### src/rtl/hex_coverage_rasterizer.sv
// Rounds a fixed-point axial coordinate to its hex, then streams the centre and rings 1..R, one hex per beat.
// Accept to first beat is 3 edges; a beat advances only on out_valid&&out_ready, and no request is taken while a walk is in flight.
module hex_coverage_rasterizer #(
    parameter int COORD_W    = 32,
    parameter int FRAC_BITS  = 16,
    parameter int RAD_W      = 4,
    parameter int MAX_RADIUS = 7
) (
    input  logic               clk,
    input  logic               reset,
    input  logic               in_valid,
    output logic               in_ready,
    input  logic [COORD_W-1:0] q_f,
    input  logic [COORD_W-1:0] r_f,
    input  logic [RAD_W-1:0]   radius,
    output logic               out_valid,
    input  logic               out_ready,
    output logic [COORD_W-1:0] out_q,
    output logic [COORD_W-1:0] out_r,
    output logic [RAD_W-1:0]   out_ring,
    output logic               out_last
);
    localparam int XW = COORD_W + 1;
    localparam logic signed [XW-1:0] HALF = XW'(1) <<< (FRAC_BITS - 1);
    localparam logic [RAD_W-1:0] RAD_MAX = RAD_W'(MAX_RADIUS);

    typedef enum logic [1:0] {IDLE, ROUND, CORRECT, EMIT} state_t;

    state_t                    state_q;
    logic                      in_ready_q;
    logic [COORD_W-1:0]        qf_q, rf_q;
    logic [RAD_W-1:0]          rad_q;
    logic signed [XW-1:0]      qi_q, ri_q, si_q;
    logic [XW-1:0]             dq_q, dr_q, ds_q;
    logic [COORD_W-1:0]        cen_q_q, cen_r_q;
    logic [RAD_W-1:0]          ring_q, step_q;
    logic [2:0]                side_q;
    logic                      out_valid_q, out_last_q;
    logic [COORD_W-1:0]        out_q_q, out_r_q;
    logic [RAD_W-1:0]          out_ring_q;

    function automatic logic signed [XW-1:0] round_fx(input logic signed [XW-1:0] x);
        return (x + HALF) >>> FRAC_BITS;
    endfunction

    function automatic logic [XW-1:0] err_fx(input logic signed [XW-1:0] x,
                                             input logic signed [XW-1:0] xi);
        logic signed [XW-1:0] diff;
        diff = (xi <<< FRAC_BITS) - x;
        return diff[XW-1] ? XW'(-diff) : XW'(diff);
    endfunction

    // Rounding datapath; only its registered result in ROUND matters.
    logic signed [XW-1:0] qx, rx, sx, qi_d, ri_d, si_d;
    always_comb begin
        qx   = {qf_q[COORD_W-1], qf_q};
        rx   = {rf_q[COORD_W-1], rf_q};
        sx   = -qx - rx;
        qi_d = round_fx(qx);
        ri_d = round_fx(rx);
        si_d = round_fx(sx);
    end

    logic [COORD_W-1:0] cq_d, cr_d;
    always_comb begin
        if (dq_q > dr_q && dq_q > ds_q) begin
            cq_d = COORD_W'(-ri_q - si_q);
            cr_d = COORD_W'(ri_q);
        end else if (dr_q > ds_q) begin
            cq_d = COORD_W'(qi_q);
            cr_d = COORD_W'(-qi_q - si_q);
        end else begin
            cq_d = COORD_W'(qi_q);
            cr_d = COORD_W'(ri_q);
        end
    end

    // Next beat of the ring walk, used on each accepted beat.
    logic [COORD_W-1:0] dir_q, dir_r, kx, beat_q_d, beat_r_d;
    logic [RAD_W-1:0]   ring_d, step_d;
    logic [2:0]         side_d;
    logic               last_d, step_wrap;
    always_comb begin
        case (side_q)
            3'd0:    begin dir_q = COORD_W'(1);  dir_r = '0;           end
            3'd1:    begin dir_q = COORD_W'(1);  dir_r = '1;           end
            3'd2:    begin dir_q = '0;           dir_r = '1;           end
            3'd3:    begin dir_q = '1;           dir_r = '0;           end
            3'd4:    begin dir_q = '1;           dir_r = COORD_W'(1);  end
            default: begin dir_q = '0;           dir_r = COORD_W'(1);  end
        endcase
        kx        = COORD_W'(ring_q) + COORD_W'(1);
        step_wrap = (step_q == ring_q - RAD_W'(1));
        beat_q_d  = out_q_q + dir_q;
        beat_r_d  = out_r_q + dir_r;
        ring_d    = ring_q;
        step_d    = step_q + RAD_W'(1);
        side_d    = side_q;
        last_d    = 1'b0;
        if (ring_q == '0 || (step_wrap && side_q == 3'd5)) begin
            ring_d   = ring_q + RAD_W'(1);
            step_d   = '0;
            side_d   = 3'd0;
            beat_q_d = cen_q_q - kx;
            beat_r_d = cen_r_q + kx;
        end else begin
            if (step_wrap) begin
                step_d = '0;
                side_d = side_q + 3'd1;
            end
            last_d = (ring_q == rad_q) && (side_d == 3'd5) && (step_d == ring_q - RAD_W'(1));
        end
    end

    always_ff @(posedge clk or posedge reset) begin
        if (reset) begin
            state_q     <= IDLE;
            in_ready_q  <= 1'b0;
            qf_q        <= '0;
            rf_q        <= '0;
            rad_q       <= '0;
            qi_q        <= '0;
            ri_q        <= '0;
            si_q        <= '0;
            dq_q        <= '0;
            dr_q        <= '0;
            ds_q        <= '0;
            cen_q_q     <= '0;
            cen_r_q     <= '0;
            ring_q      <= '0;
            step_q      <= '0;
            side_q      <= '0;
            out_valid_q <= 1'b0;
            out_last_q  <= 1'b0;
            out_q_q     <= '0;
            out_r_q     <= '0;
            out_ring_q  <= '0;
        end else begin
            case (state_q)
                IDLE: begin
                    in_ready_q <= 1'b1;
                    if (in_valid && in_ready_q) begin
                        qf_q       <= q_f;
                        rf_q       <= r_f;
                        rad_q      <= (radius > RAD_MAX) ? RAD_MAX : radius;
                        in_ready_q <= 1'b0;
                        state_q    <= ROUND;
                    end
                end
                ROUND: begin
                    qi_q    <= qi_d;
                    ri_q    <= ri_d;
                    si_q    <= si_d;
                    dq_q    <= err_fx(qx, qi_d);
                    dr_q    <= err_fx(rx, ri_d);
                    ds_q    <= err_fx(sx, si_d);
                    state_q <= CORRECT;
                end
                CORRECT: begin
                    cen_q_q     <= cq_d;
                    cen_r_q     <= cr_d;
                    out_q_q     <= cq_d;
                    out_r_q     <= cr_d;
                    out_ring_q  <= '0;
                    out_last_q  <= (rad_q == '0);
                    out_valid_q <= 1'b1;
                    ring_q      <= '0;
                    step_q      <= '0;
                    side_q      <= '0;
                    state_q     <= EMIT;
                end
                default: begin
                    if (out_ready) begin
                        if (out_last_q) begin
                            out_valid_q <= 1'b0;
                            out_last_q  <= 1'b0;
                            in_ready_q  <= 1'b1;
                            state_q     <= IDLE;
                        end else begin
                            out_q_q    <= beat_q_d;
                            out_r_q    <= beat_r_d;
                            out_ring_q <= ring_d;
                            out_last_q <= last_d;
                            ring_q     <= ring_d;
                            step_q     <= step_d;
                            side_q     <= side_d;
                        end
                    end
                end
            endcase
        end
    end

    assign in_ready  = in_ready_q;
    assign out_valid = out_valid_q;
    assign out_q     = out_q_q;
    assign out_r     = out_r_q;
    assign out_ring  = out_ring_q;
    assign out_last  = out_last_q;
endmodule

### config.mk
export PLATFORM = ihp-sg13g2
export DESIGN_NAME = hex_coverage_rasterizer
export DESIGN_NICKNAME = d
export VERILOG_FILES = /design/src/rtl/hex_coverage_rasterizer.sv
export SDC_FILE = /design/constraint.sdc
export NUM_CORES = 1
export LEC_CHECK = 0
export BUFFER_PORTS_ARGS = -buffer_cell sg13g2_buf_2
export CAP_MARGIN = 20
export CORE_ASPECT_RATIO = 0.7
export CORE_MARGIN = 20
export CORE_UTILIZATION = 45
export CTS_BUF_LIST = sg13g2_buf_16
export CTS_CLUSTER_DIAMETER = 80
export DETAILED_ROUTE_END_ITERATION = 6
export HOLD_SLACK_MARGIN = 0.12
export PLACE_DENSITY = 0.72
export SLEW_MARGIN = 20
export SYNTH_ARGS = -nofsm -noshare
export SYNTH_HDL_FRONTEND = slang
export SYNTH_SLANG_ARGS = --single-unit
### constraint.sdc
create_clock -name clk -period 7.5 [get_ports clk]
set_input_delay 2.25 -clock clk [delete_from_list [all_inputs] [get_ports clk]]
set_output_delay 2.25 -clock clk [all_outputs]
set_load 0.1 [all_outputs]
# --- After elaboration in Yosys (flattened, before gate mapping) ---
# Index checks and enable logic that the tools add are counted.
# Widths: inputs -> output; s select.
totals:
  regBits: 362
  input_bits: 72
  word_cells: 141
classes:
  addsub: 24
  n_lt_le_gt_ge: 4
  n_eq_ne: 14
  n_mux: 48
  n_bitwise: 2
  n_reduce_logical: 29
ops:
  columns: ["operator", "n"]
  rows:
  - ["$mux 32", 9]
  - ["$pmux 32 s2", 4]
  - ["$gt 33x33->1", 3]
  - ["$mux 33", 3]
  - ["$neg 33->33", 3]
  - ["$sub 33x32->33", 3]
  - ["$add 32x17->33 const B", 2]
  - ["$add 32x32->32", 2]
  - ["$neg 17->32", 2]
  - ["$sub 32x17->32", 2]
  - ["$mux 4", 9]
  - ["$add 33x17->33 const B", 1]
  - ["$neg 32->33", 1]
  - ["$sub 33x33->33", 1]
  - ["$add 32x5->32", 1]
  - ["$sub 32x5->32", 1]
  - ["$pmux 4 s2", 2]
  - ["$mux 3", 5]
  - ["$eq 4x4->1", 3]
  - ["$reduce_and 3->1", 4]
  - ["$reduce_or 2->1", 6]
  - ["$eq 3x3->1 const B", 3]
  - ["$add 4x1->4 const B", 2]
  - ["$logic_not 4->1", 2]
  - ["25 further kinds", 47]

# --- Longest topological paths before layout ---
# Gate-level depths: netlist of the first run.
depth:
  depth_word: 12
  ltp_mapped: 22

# --- Worst setup path before layout of the first run ---
# OpenSTA, ideal clock, no wires.
synth_timing:
  path_kind: "in2reg"
  start: "input port out_ready"
  end: "register out_r_q[15] (netlist: out_r[15])"
  setup_ns: 0.119
  arrival_time_ns: 3.099
  setup_slack_ns: 4.282
  stages: 7
  path_buffers: 3
  cell_sequence: "nor2b_1 > and2_1 > buf_2 > buf_1 > buf_1 > a221oi_1 > a21o_1"
synth_via:
  elab_chain_cells: 2
synth_lines:
  columns: ["item", "line_no", "text"]
  rows:
  - ["start: declaration", "17", "input logic out_ready,"]
  - ["$reduce_bool 2->1 (no line)", null, null]
  - ["$reduce_and 3->1 (no line)", null, null]
  - ["end signal: assignment", "163", "out_r_q <= cr_d;"]
  - ["end signal: assignment", "181", "out_r_q <= beat_r_d;"]
  - ["end: declaration", "39", "logic [COORD_W-1:0] out_q_q, out_r_q;"]
# No other way between the ends.
# A chain may end at the register's enable or synchronous reset.

# --- Final worst setup path of the first run ---
layout_timing:
  start: "input port out_ready"
  end: "register out_r_q[10] (netlist: out_r[10])"
# Same word-level chain as after synthesis.

==> results of run 1 <==
stage by stage:
stage / power (W) / instances / setup WS (ns)
6_report: 0.00830 / 3352 / 3.89
5_1_grt: 0.00874 / 3352 / 3.70
4_1_cts: 0.00824 / 3352 / 3.96
3_5_place_dp: 0.00679 / 3297 / 3.62
3_3_place_gp: 0.00675 / 3297 / 3.64
2_1_floorplan: 0.00612 / 3342 / 0.250
final cells by class:
| class | instances | area share, % |
|---|---|---|
| flip-flops and latches | 284 | 30.6 |
| clock buffers | 49 | 4.88 |
| multi-input cells | 2475 | 55.9 |
| inverters | 160 | 1.91 |
| repair buffers | 378 | 6.59 |
| clock inverters | 6 | 0.0957 |
layer usage:
layer	GRT usage [%]	wire length (µm)
Metal2	17.6	37700
Metal3	19.4	51300
Metal4	0	1510
Metal5	0	13
where the power goes:
group          internal, W  switching (W)
registers          0.00264       0.000415
clock network     0.000954       0.000492
logic              0.00136        0.00243
cell families after synthesis:
family,share of synthesized area [%]
AOI/OAI and AO/OA,18.8
and+or+nand+nor,23.7
muxes,4.05
DFF,31.7
xor gates and xnor gates,11.3
buffers and inverters,10.4
flip-flops by register name (all words and copies together), names as in the netlist, 3 cells and up:
register / flops
cen_q_q: 19
cen_r_q: 19
dq_q: 16
dr_q: 16
ds_q: 16
out_q: 32
out_r: 32
qf_q: 32
qi_q: 17
rad_q: 3
rf_q: 32
ri_q: 17
ring_q: 4
si_q: 17
side_q: 3
step_q: 4
cells in the final DEF, fill, tap and decap left out, drive strengths merged:
cell type and n:
nor4 42, a21o 67, mux2 98, nor3 94
or2 72, nor2b 67, a221oi 68, nand2 330
and2 60, nor2 280, or4 3, nand2b 65
xor2 101, or3 16, a21oi 215, o21ai 417
nand3 83, nand3b 31, inv 166, buf 427
nand4 34, a22oi 63, and3 17, dfrbpq 284
xnor2 242, and4 10
synthesized netlist by cell type, types with 5 or more instances:
cell type | instances | area, µm²
buf_4 | 14 | 203
buf_8 | 19 | 448
o21ai_1 | 417 | 3780
nand4_1 | 34 | 370
buf_2 | 49 | 445
a221oi_1 | 68 | 987
nand3_1 | 83 | 753
nor2b_1 | 66 | 599
and4_1 | 10 | 145
xor2_1 | 101 | 1470
nand2_1 | 327 | 2370
nand2b_1 | 65 | 590
a21oi_1 | 213 | 1930
inv_1 | 160 | 871
nor3_1 | 89 | 807
or2_1 | 72 | 653
nor2_2 | 6 | 65.3
and3_1 | 17 | 216
nor4_2 | 9 | 196
nor4_1 | 33 | 359
mux2_1 | 98 | 1780
nor3_2 | 5 | 81.6
a21o_1 | 67 | 851
and2_1 | 58 | 526
nor2_1 | 274 | 1990
dfrbpq_1 | 284 | 13900
xnor2_1 | 242 | 3510
nand3b_1 | 31 | 394
buf_1 | 336 | 2440
or3_1 | 16 | 203
a22oi_1 | 63 | 683
worst paths after layout:
| path | start | endpoint | slack [ns] | cells after the start |
|---|---|---|---|---|
| max | out_ready | out_r[10]$_DFFE_PP0P_ | 3.89 | 10 |
| max in group asynchronous | reset | out_r[21]$_DFFE_PP0P_ | 3.94 | 7 |
| min in group asynchronous | reset | cen_q_q[1]$_DFFE_PP0P_ | 2.34 | 2 |
| max reg2reg | ring_q[0]$_DFFE_PP0P_ | out_q[25]$_DFFE_PP0P_ | 3.93 | 17 |
| min reg2reg | ri_q[13]$_DFFE_PP0P_ | ri_q[13]$_DFFE_PP0P_ | 0.28 | 2 |
| min | ri_q[13]$_DFFE_PP0P_ | ri_q[13]$_DFFE_PP0P_ | 0.28 | 2 |
tightest hold or removal path: stages, from the launching register on:
cell and delay, ns:
dfrbpq_1 0.17, nand2_1 0.03, o21ai_1 0.04
==> metrics.csv, run 1 <==
metric;value;unit
die_h;301;µm
rows;68;
die_area;125000;µm²
dr.pass1.iters;5;
fin_tns_setup;0;ns
maxSlewViolCount;0;
ys_ff_latch;284;
timing.final.crit_share;48.1;%
grt_start_max_net_pins;9;
cts_tree;done;
fin_skew;0.00982;ns
synth_ff_type;dfrbpq_1;
synth_seq_area_share;31.7;%
cts-htree-levels;3;
antenna_cells;0;
grt_pass1_vias;22510;
post_cts_resized;0;
syn_area;43900;µm²
viasPerCell;6.46;
postLayoutCoreUtil;47.5;%
final_cell_area;45500;µm²
grt_antenna_before_repair;0;
ctsHoldBuffers;0;
critPathLaunchType;input port;
tightest_slew;0.471;ns
slowest_stage;buf_1;
fanout_violations;0;
postCtsSetupBuffers;0;
track_usage;9.33;%
critical_path_required;7.65;ns
path_buf_inv;5;
grt_overflow;0;
period_needed;3.61;ns
worstPathArrival;3.76;ns
multi_input_area;25500;µm²
drt_iter0_drc;993;
ios;143;
cts_buffers;46;
fillers;5812;
setup_viol;0;
wl;90.5;mm
placed_area;43200;µm²
die_w;413;µm
clk_pin_slew;0.02;ns
synth-warning-count;1;
clock_sinks;284;
cp_cell_sequence;buf_2 > nor2b_1 > and2_1 > buf_1 > buf_1 > buf_1 > buf_1 > o21ai_1 > a221oi_1 > nor2_1;
route.detailed.drc;0;
ant_nets;0;
cts_buffer_depth;3;
regArea;13900;µm²
maxCapViolations;0;
place_hpwl;73.9;mm
grt_pass1_wl;142;mm
hold_violations;0;
wire_per_inst;27.0;µm
core;95900;µm²
ir_drop;8.37;mV
hold_path.class;reg -> reg;
nWellTaps;0;
rsz0062_at_grt;no;
ys_types;38;
io_buffers;142;
leakage;3360;nW
insertion_delay;0.28;ns
fin_hold_ws;0.282;ns
area_growth;3.57;%
critPathMaxStageDelay;0.22;ns
gp_congestion;0.513;
end_kind;flop;
critPathTopFamily;buffers and inverters;
syn_nets;3414;
outcome;finished clean;
start_util;45.8;%
avgSynthCellArea;13.1;µm²
max_freq;0.277;GHz
crit_path_frequent_cell;buf_1;
vias;21668;
final_nets;3417;
netlist_instances;3342;
crit_fanout;8;
p_per_area;182;nW/µm²
ctsRootBufferMaster;buf_16;
maxSlewHeadroom;81.2;%
critical_path_class;in -> reg;
drive_above_1_share;6.65;%
Power figures use the tool's default switching activity.
==> inputs of run 2 (changes only) <==
==> constraint.sdc (replaced) <==
create_clock -name clk -period 3 [get_ports clk]
set_input_delay 0.9 -clock clk [delete_from_list [all_inputs] [get_ports clk]]
set_output_delay 0.9 -clock clk [all_outputs]
set_load 0.1 [all_outputs]
==> run 2 against run 1 <==
  * Combinational power grew to 2.6 times the previous value
  * Via count is 2.4% higher
  * Setup slack worse by 3.8 ns
  * Total power grew to 2.5 times the previous value
  * Non-clock buffer count is 81 higher
  * Critical path depth is 7 higher
  * Register-to-register slack worse by 3.9 ns
  * Cell count is 2.4% higher
==> metrics.csv, run 2 (synthesized netlist as in run 1, its figures left out) <==
metric;value;unit;change
fin_skew;0.0135;ns;+0.00365 ns
ctsHoldBuffers;0;;unchanged
drt_iter0_drc;1119;;+13%
die_area;125000;µm²;unchanged
worstHoldStart;qi_q[16]$_DFFE_PP0P_;;
min_path_cells;2;;unchanged
preCtsSetupSlack;-0.0828;ns;-3.70 ns
reg2reg_to;si_q[16]$_DFFE_PP0P_;;
layout_common_cells;417 x o21ai_1, 326 x nand2_1, 286 x buf_1;;
die_h;301;µm;unchanged
grt_pass1_wl;146;mm;+2.2%
grt_start_max_net_pins;9;;unchanged
clock_sinks;284;;unchanged
maxSlewViolCount;0;;unchanged
final_nets;3499;;+2.4%
placed_area;43800;µm²;+1.4%
cp_cell_sequence;xor2_1 > mux2_1 > a221oi_1 > buf_2 > nor4_2 > nand3b_1 > a221oi_1 > buf_2 > nand3_1 > a221oi_1 > o21ai_1 > a221oi_1 > xnor2_1 > nor4_2 > nand2_2 > xor2_1 > o21ai_1;;
place_hpwl;76.9;mm;+4.0%
period_needed;2.95;ns;
critical_path_class;reg -> reg;;
hold_path.class;reg -> reg;;
drive_above_1_share;7.60;%;+0.95 points
ir_drop;15.8;mV;+89%
rows;68;;unchanged
maxCapViolations;0;;unchanged
max_freq;0.339;GHz;
grt_overflow;0;;unchanged
rrSetupSlack;0.05;ns;-3.88 ns
viasPerCell;6.46;;about the same
dr.pass1.iters;5;;unchanged
setup_ws;0.0535;ns;-3.84 ns
critPathTopFamily;compound AO/OA/AOI/OAI gates;;
setup_viol;0;;unchanged
maxSlewHeadroom;77.0;%;-4.2 points
ant_nets;0;;unchanged
leakage;3340;nW;-0.58%
critical_path_required;3.15;ns;-4.50 ns
critPathMaxStageDelay;0.24;ns;+0.02 ns
die_w;413;µm;unchanged
wl_metal4;1.91;mm;+26%
grt_pass1_vias;23011;;+2.2%
ctsRootBufferMaster;buf_16;;
worstPathArrival;3.10;ns;-0.66 ns
track_usage;9.59;%;+0.26 points
clk_pin_slew;0.03;ns;about the same
metal2_length;39.1;mm;+3.7%
crit_fanout;4;;-4
io_buffers;142;;unchanged
cts_tree;done;;
holdPathEnd;qi_q[16]$_DFFE_PP0P_;;
critPathLaunchType;flop;;
metal3_length;53.1;mm;+3.5%
wl;94.1;mm;+4.0%
antenna_cells;0;;unchanged
cts-htree-levels;3;;unchanged
cts_buffer_depth;3;;unchanged
p_per_area;453;nW/µm²;+150%
hold_violations;0;;unchanged
path_depth;17;;+7
crit_path_start;rf_q[4]$_DFFE_PP0P_;;
final_cell_area;46300;µm²;+1.8%
vias;22198;;+2.4%
outcome;finished clean;;
wire_per_inst;27.4;µm;+1.5%
path_buf_inv;2;;-3
final_common_cell;o21ai_1;;
route.detailed.drc;0;;unchanged
fanout_violations;0;;unchanged
r2r_start;rf_q[4]$_DFFE_PP0P_;;
grt_antenna_before_repair;0;;unchanged
tightest_slew;0.577;ns;+0.106 ns
ios;143;;unchanged
area_growth;5.38;%;
cts_buffers;47;;+2.2%
crit_path_frequent_cell;a221oi_1;;
gp_congestion;0.509;;-0.82%
nWellTaps;0;;unchanged
core;95900;µm²;unchanged
insertion_delay;0.28;ns;about the same
rsz0062_at_grt;yes;;
start_util;45.8;%;unchanged
slowest_stage;nand3b_1;;
timing.final.crit_share;98.2;%;
end_kind;flop;;
reg2reg_depth;17;;unchanged
==> run 2: cell count changes in the layout (fill, tap and decap cells not counted), moves of 3 or more <==
cell and delta:
inv_4 +3, buf_2 +23, buf_8 +4, buf_4 +4, buf_1 +50
==> run 2: report_power, final <==
part / switching [W] / internal (W) / total, W
Combinational: 0.00615 / 0.00352 / 0.00968
Sequential: 0.00101 / 0.00661 / 0.00762
Clock: 0.00124 / 0.00244 / 0.00368
==> run 2: worst register-to-register path: stages (launching register included) <==
cell      delay [ns]
dfrbpq_1        0.21
xor2_1          0.23
mux2_1          0.21
a221oi_1        0.13
buf_2           0.13
nor4_2          0.07
nand3b_1        0.24
a221oi_1        0.22
buf_2           0.14
nand3_1         0.11
a221oi_1        0.19
o21ai_1         0.12
a221oi_1        0.18
xnor2_1         0.17
nor4_2          0.20
nand2_2         0.08
xor2_1          0.11
o21ai_1         0.08
==> run 2: what timing repair did <==
| action | in CTS | in global routing |
|---|---|---|
| setup buffers | 1 | 13 |
| pin swaps | 2 | 8 |
| endpoints found under the setup margin | 2 | 45 |
| resized for setup | 0 | 8 |
==> run 2: worst max-delay path by stage <==
stage	end	slack [ns]
after floorplan	out_r[26]$_DFFE_PP0P_	0.15
after global placement	si_q[16]$_DFFE_PP0P_	-0.05
after detailed placement	si_q[16]$_DFFE_PP0P_	-0.08
after CTS	si_q[16]$_DFFE_PP0P_	0.008
after global routing	si_q[16]$_DFFE_PP0P_	-0.07
final	si_q[16]$_DFFE_PP0P_	0.05
==> run 2: metal layers <==
layer	up-vias	share of wire, %	global-route usage [%]
Metal3	411	56	20.0
Metal4	4	2.0	0.00341
Metal2	10263	42	18.0
Metal1	11520	-	-
Metal5	-	0.051	0
==> run 2: final cells by class <==
| cell class | instances | area (µm²) |
|---|---|---|
| fillers | 5687 | 49600 |
| multi-input cells | 2475 | 25500 |
| flip-flops and latches | 284 | 13900 |
| repair buffers | 459 | 3720 |
| clock buffers | 50 | 2270 |
| inverters | 160 | 876 |
| clock inverters | 6 | 50.8 |
==> run 2: stage by stage <==
step           hold WS, ns  power [W]  util, %  instances  setup TNS (ns)
2_1_floorplan        0.262     0.0152        -       3342               0
3_3_place_gp         0.272     0.0170     45.7       3362         -0.0519
3_5_place_dp         0.275     0.0171     45.7       3364          -0.110
4_1_cts              0.283     0.0208     48.2       3421               0
5_1_grt              0.295     0.0221     48.3       3434         -0.0808
6_report             0.282     0.0210     48.3       3434               0
==> inputs of run 3 (changes only) <==
--- a/config.mk
+++ b/config.mk
@@ -14,7 +14,7 @@
 export CTS_CLUSTER_DIAMETER = 80
 export DETAILED_ROUTE_END_ITERATION = 6
 export HOLD_SLACK_MARGIN = 0.12
-export PLACE_DENSITY = 0.72
+export PLACE_DENSITY = 0.7
 export SLEW_MARGIN = 20
 export SYNTH_ARGS = -nofsm -noshare
 export SYNTH_HDL_FRONTEND = slang
==> constraint.sdc (replaced) <==
create_clock -name clk -period 2.9 [get_ports clk]
set_input_delay 0.87 -clock clk [delete_from_list [all_inputs] [get_ports clk]]
set_output_delay 0.87 -clock clk [all_outputs]
set_load 0.1 [all_outputs]
==> run 3 against run 2 <==
  * Sequential power grew 3.7%
  * Via count up 1.0%
  * Highest routed layer unchanged
  * Largest cell class unchanged
  * Global-route usage up 0.18 points
  * Count of clock-buffer cells in the layout did not move
  * Sequential share of layout area fell by 0.25 points
==> metrics.csv, run 3 (synthesized netlist as in run 1, its figures left out) <==
metric;value;unit;change
start_util;45.8;%;unchanged
setup_viol;0;;unchanged
maxSlewViolCount;0;;unchanged
io_buffers;142;;unchanged
ios;143;;unchanged
place_hpwl;77.7;mm;+1.1%
critical_path_required;3.05;ns;-0.10 ns
metal2_length;39.5;mm;+1.1%
gp_congestion;0.510;;+0.24%
wl_metal4;1.72;mm;-9.9%
critical_path_class;reg -> reg;;
numPlacedInstances;3384;;+0.59%
wire_per_inst;27.5;µm;+0.15%
rrSetupSlack;0.11;ns;+0.05 ns
die_w;413;µm;unchanged
period_needed;2.79;ns;-0.153 ns
route.detailed.drc;0;;unchanged
reg2reg_to;si_q[15]$_DFFE_PP0P_;;
dr.pass1.iters;5;;unchanged
p_per_area;469;nW/µm²;+3.5%
seqPwrFrac;36.1;%;-0.2 points
vias;22429;;+1.0%
combPwrFrac;46.4;%;+0.3 points
fin_cells;3480;;+1.3%
final_cell_area;46700;µm²;+0.89%
timing.final.crit_share;96.3;%;-1.9 points
track_usage;9.77;%;+0.18 points
r2r_start;qf_q[14]$_DFFE_PP0P_;;
maxCapViolations;0;;unchanged
min_path_cells;2;;unchanged
p_sw;0.00880;W;+4.8%
end_kind;flop;;
reg2reg_depth;17;;unchanged
clk_pin_slew;0.02;ns;about the same
p_int;0.0131;W;+4.2%
crit_fanout;5;;+1
nWellTaps;0;;unchanged
cts_tree;done;;
swShare;40.2;%;+0.12 points
core;95900;µm²;unchanged
grt_overflow;0;;unchanged
drt_iter0_drc;942;;-16%
worstPathArrival;2.95;ns;-0.15 ns
grt_pass1_vias;23254;;+1.1%
insertion_delay;0.28;ns;about the same
viasPerCell;6.45;;-0.29%
grt_start_max_net_pins;9;;unchanged
area_growth;6.32;%;
layout_common_cells;417 x o21ai_1, 326 x nand2_1, 321 x buf_1;;
critPathLaunchType;flop;;
clock_sinks;284;;unchanged
antenna_cells;0;;unchanged
max_freq;0.358;GHz;+5.5%
grt_pass1_wl;148;mm;+1.7%
hold_violations;0;;unchanged
tightest_slew;0.552;ns;-0.0251 ns
wl;95.5;mm;+1.5%
final_nets;3544;;+1.3%
ant_nets;0;;unchanged
ir_drop;18.3;mV;+16%
die_area;125000;µm²;unchanged
outcome;finished clean;;
holdPathEnd;qi_q[16]$_DFFE_PP0P_;;
cts_buffer_depth;3;;unchanged
fanout_violations;0;;unchanged
leakage;3310;nW;-0.96%
die_h;301;µm;unchanged
cts-htree-levels;3;;unchanged
rows;68;;unchanged
hold_path.class;reg -> reg;;
worstHoldStart;qi_q[16]$_DFFE_PP0P_;;
drive_above_1_share;7.99;%;+0.39 points
placed_area;44000;µm²;+0.36%
grt_antenna_before_repair;0;;unchanged
cts_buffers;47;;unchanged
ctsRootBufferMaster;buf_16;;
final_common_cell;o21ai_1;;
ctsHoldBuffers;0;;unchanged
rsz0062_at_grt;yes;;
pwr-share-clk;17.5;%;about the same
metal3_length;54.2;mm;+2.1%
maxSlewHeadroom;78.0;%;+1.0 points
fin_skew;0.0104;ns;-0.00309 ns
run 3: worst max-delay path by stage:
stage	from	end	slack [ns]	cells after the start
floorplan	ring_q[0]$_DFFE_PP0P_	out_r[26]$_DFFE_PP0P_	0.05	22
global placement	rf_q[4]$_DFFE_PP0P_	si_q[16]$_DFFE_PP0P_	-0.06	15
detailed placement	rf_q[4]$_DFFE_PP0P_	si_q[16]$_DFFE_PP0P_	-0.15	15
CTS	rf_q[4]$_DFFE_PP0P_	si_q[16]$_DFFE_PP0P_	0.04	17
global route	rf_q[4]$_DFFE_PP0P_	si_q[15]$_DFFE_PP0P_	-0.09	19
finish	qf_q[14]$_DFFE_PP0P_	si_q[15]$_DFFE_PP0P_	0.11	17
run 3: final cells by class:
cell class	instances	area, µm²
inverter	160	876
clock inverter	7	56.2
timing repair buffer	504	4110
sequential	284	13900
clock buffer	50	2270
fill	5725	49100
multi-input combinational	2475	25500
run 3: critical path, cell delays in order (launching register included):
cell      delay (ns)
dfrbpq_1        0.24
xor2_1          0.21
mux2_1          0.15
o21ai_1         0.09
buf_4           0.10
nor4_2          0.21
nor3_2          0.10
a221oi_1        0.17
buf_2           0.13
nand3_1         0.13
a221oi_1        0.21
o21ai_1         0.12
a221oi_1        0.19
xnor2_1         0.16
nor4_2          0.20
buf_1           0.11
xnor2_1         0.09
o21ai_1         0.06
run 3: per-layer routing:
| metal | track usage, % | part of all wire, % | vias to the layer above |
|---|---|---|---|
| Metal5 | 0 | 0.086 | - |
| Metal1 | - | - | 11622 |
| Metal3 | 20.5 | 57 | 364 |
| Metal4 | 0.0171 | 1.8 | 12 |
| Metal2 | 18.2 | 41 | 10431 |
run 3: power by group through the flow:
stage	clock, W	combinational (W)	sequential [W]
after detailed placement	0	0.00987	0.00791
after global routing	0.00400	0.0110	0.00803
after global placement	0	0.00977	0.00789
after floorplan	0	0.00712	0.00862
final	0.00383	0.0102	0.00790
after CTS	0.00385	0.00993	0.00788
run 3: timing repair:
| item | CTS | global route |
|---|---|---|
| hold endpoints to repair | 0 | 0 |
| gates resized for setup | 0 | 15 |
| pin swaps | 2 | 32 |
| setup buffers | 2 | 37 |
| endpoints found under the setup margin | 3 | 57 |
run 3: metrics by stage:
step / util [%] / hold slack [ns] / power, W / setup WS (ns) / setup TNS (ns)
floorplan: - / 0.262 / 0.0157 / 0.0546 / 0
global placement: 45.9 / 0.280 / 0.0177 / -0.0605 / -0.0615
detailed placement: 45.9 / 0.286 / 0.0178 / -0.151 / -0.263
CTS: 48.3 / 0.293 / 0.0217 / 0.0354 / 0
global route: 48.7 / 0.309 / 0.0231 / -0.0851 / -0.287
finish: 48.7 / 0.293 / 0.0219 / 0.106 / 0
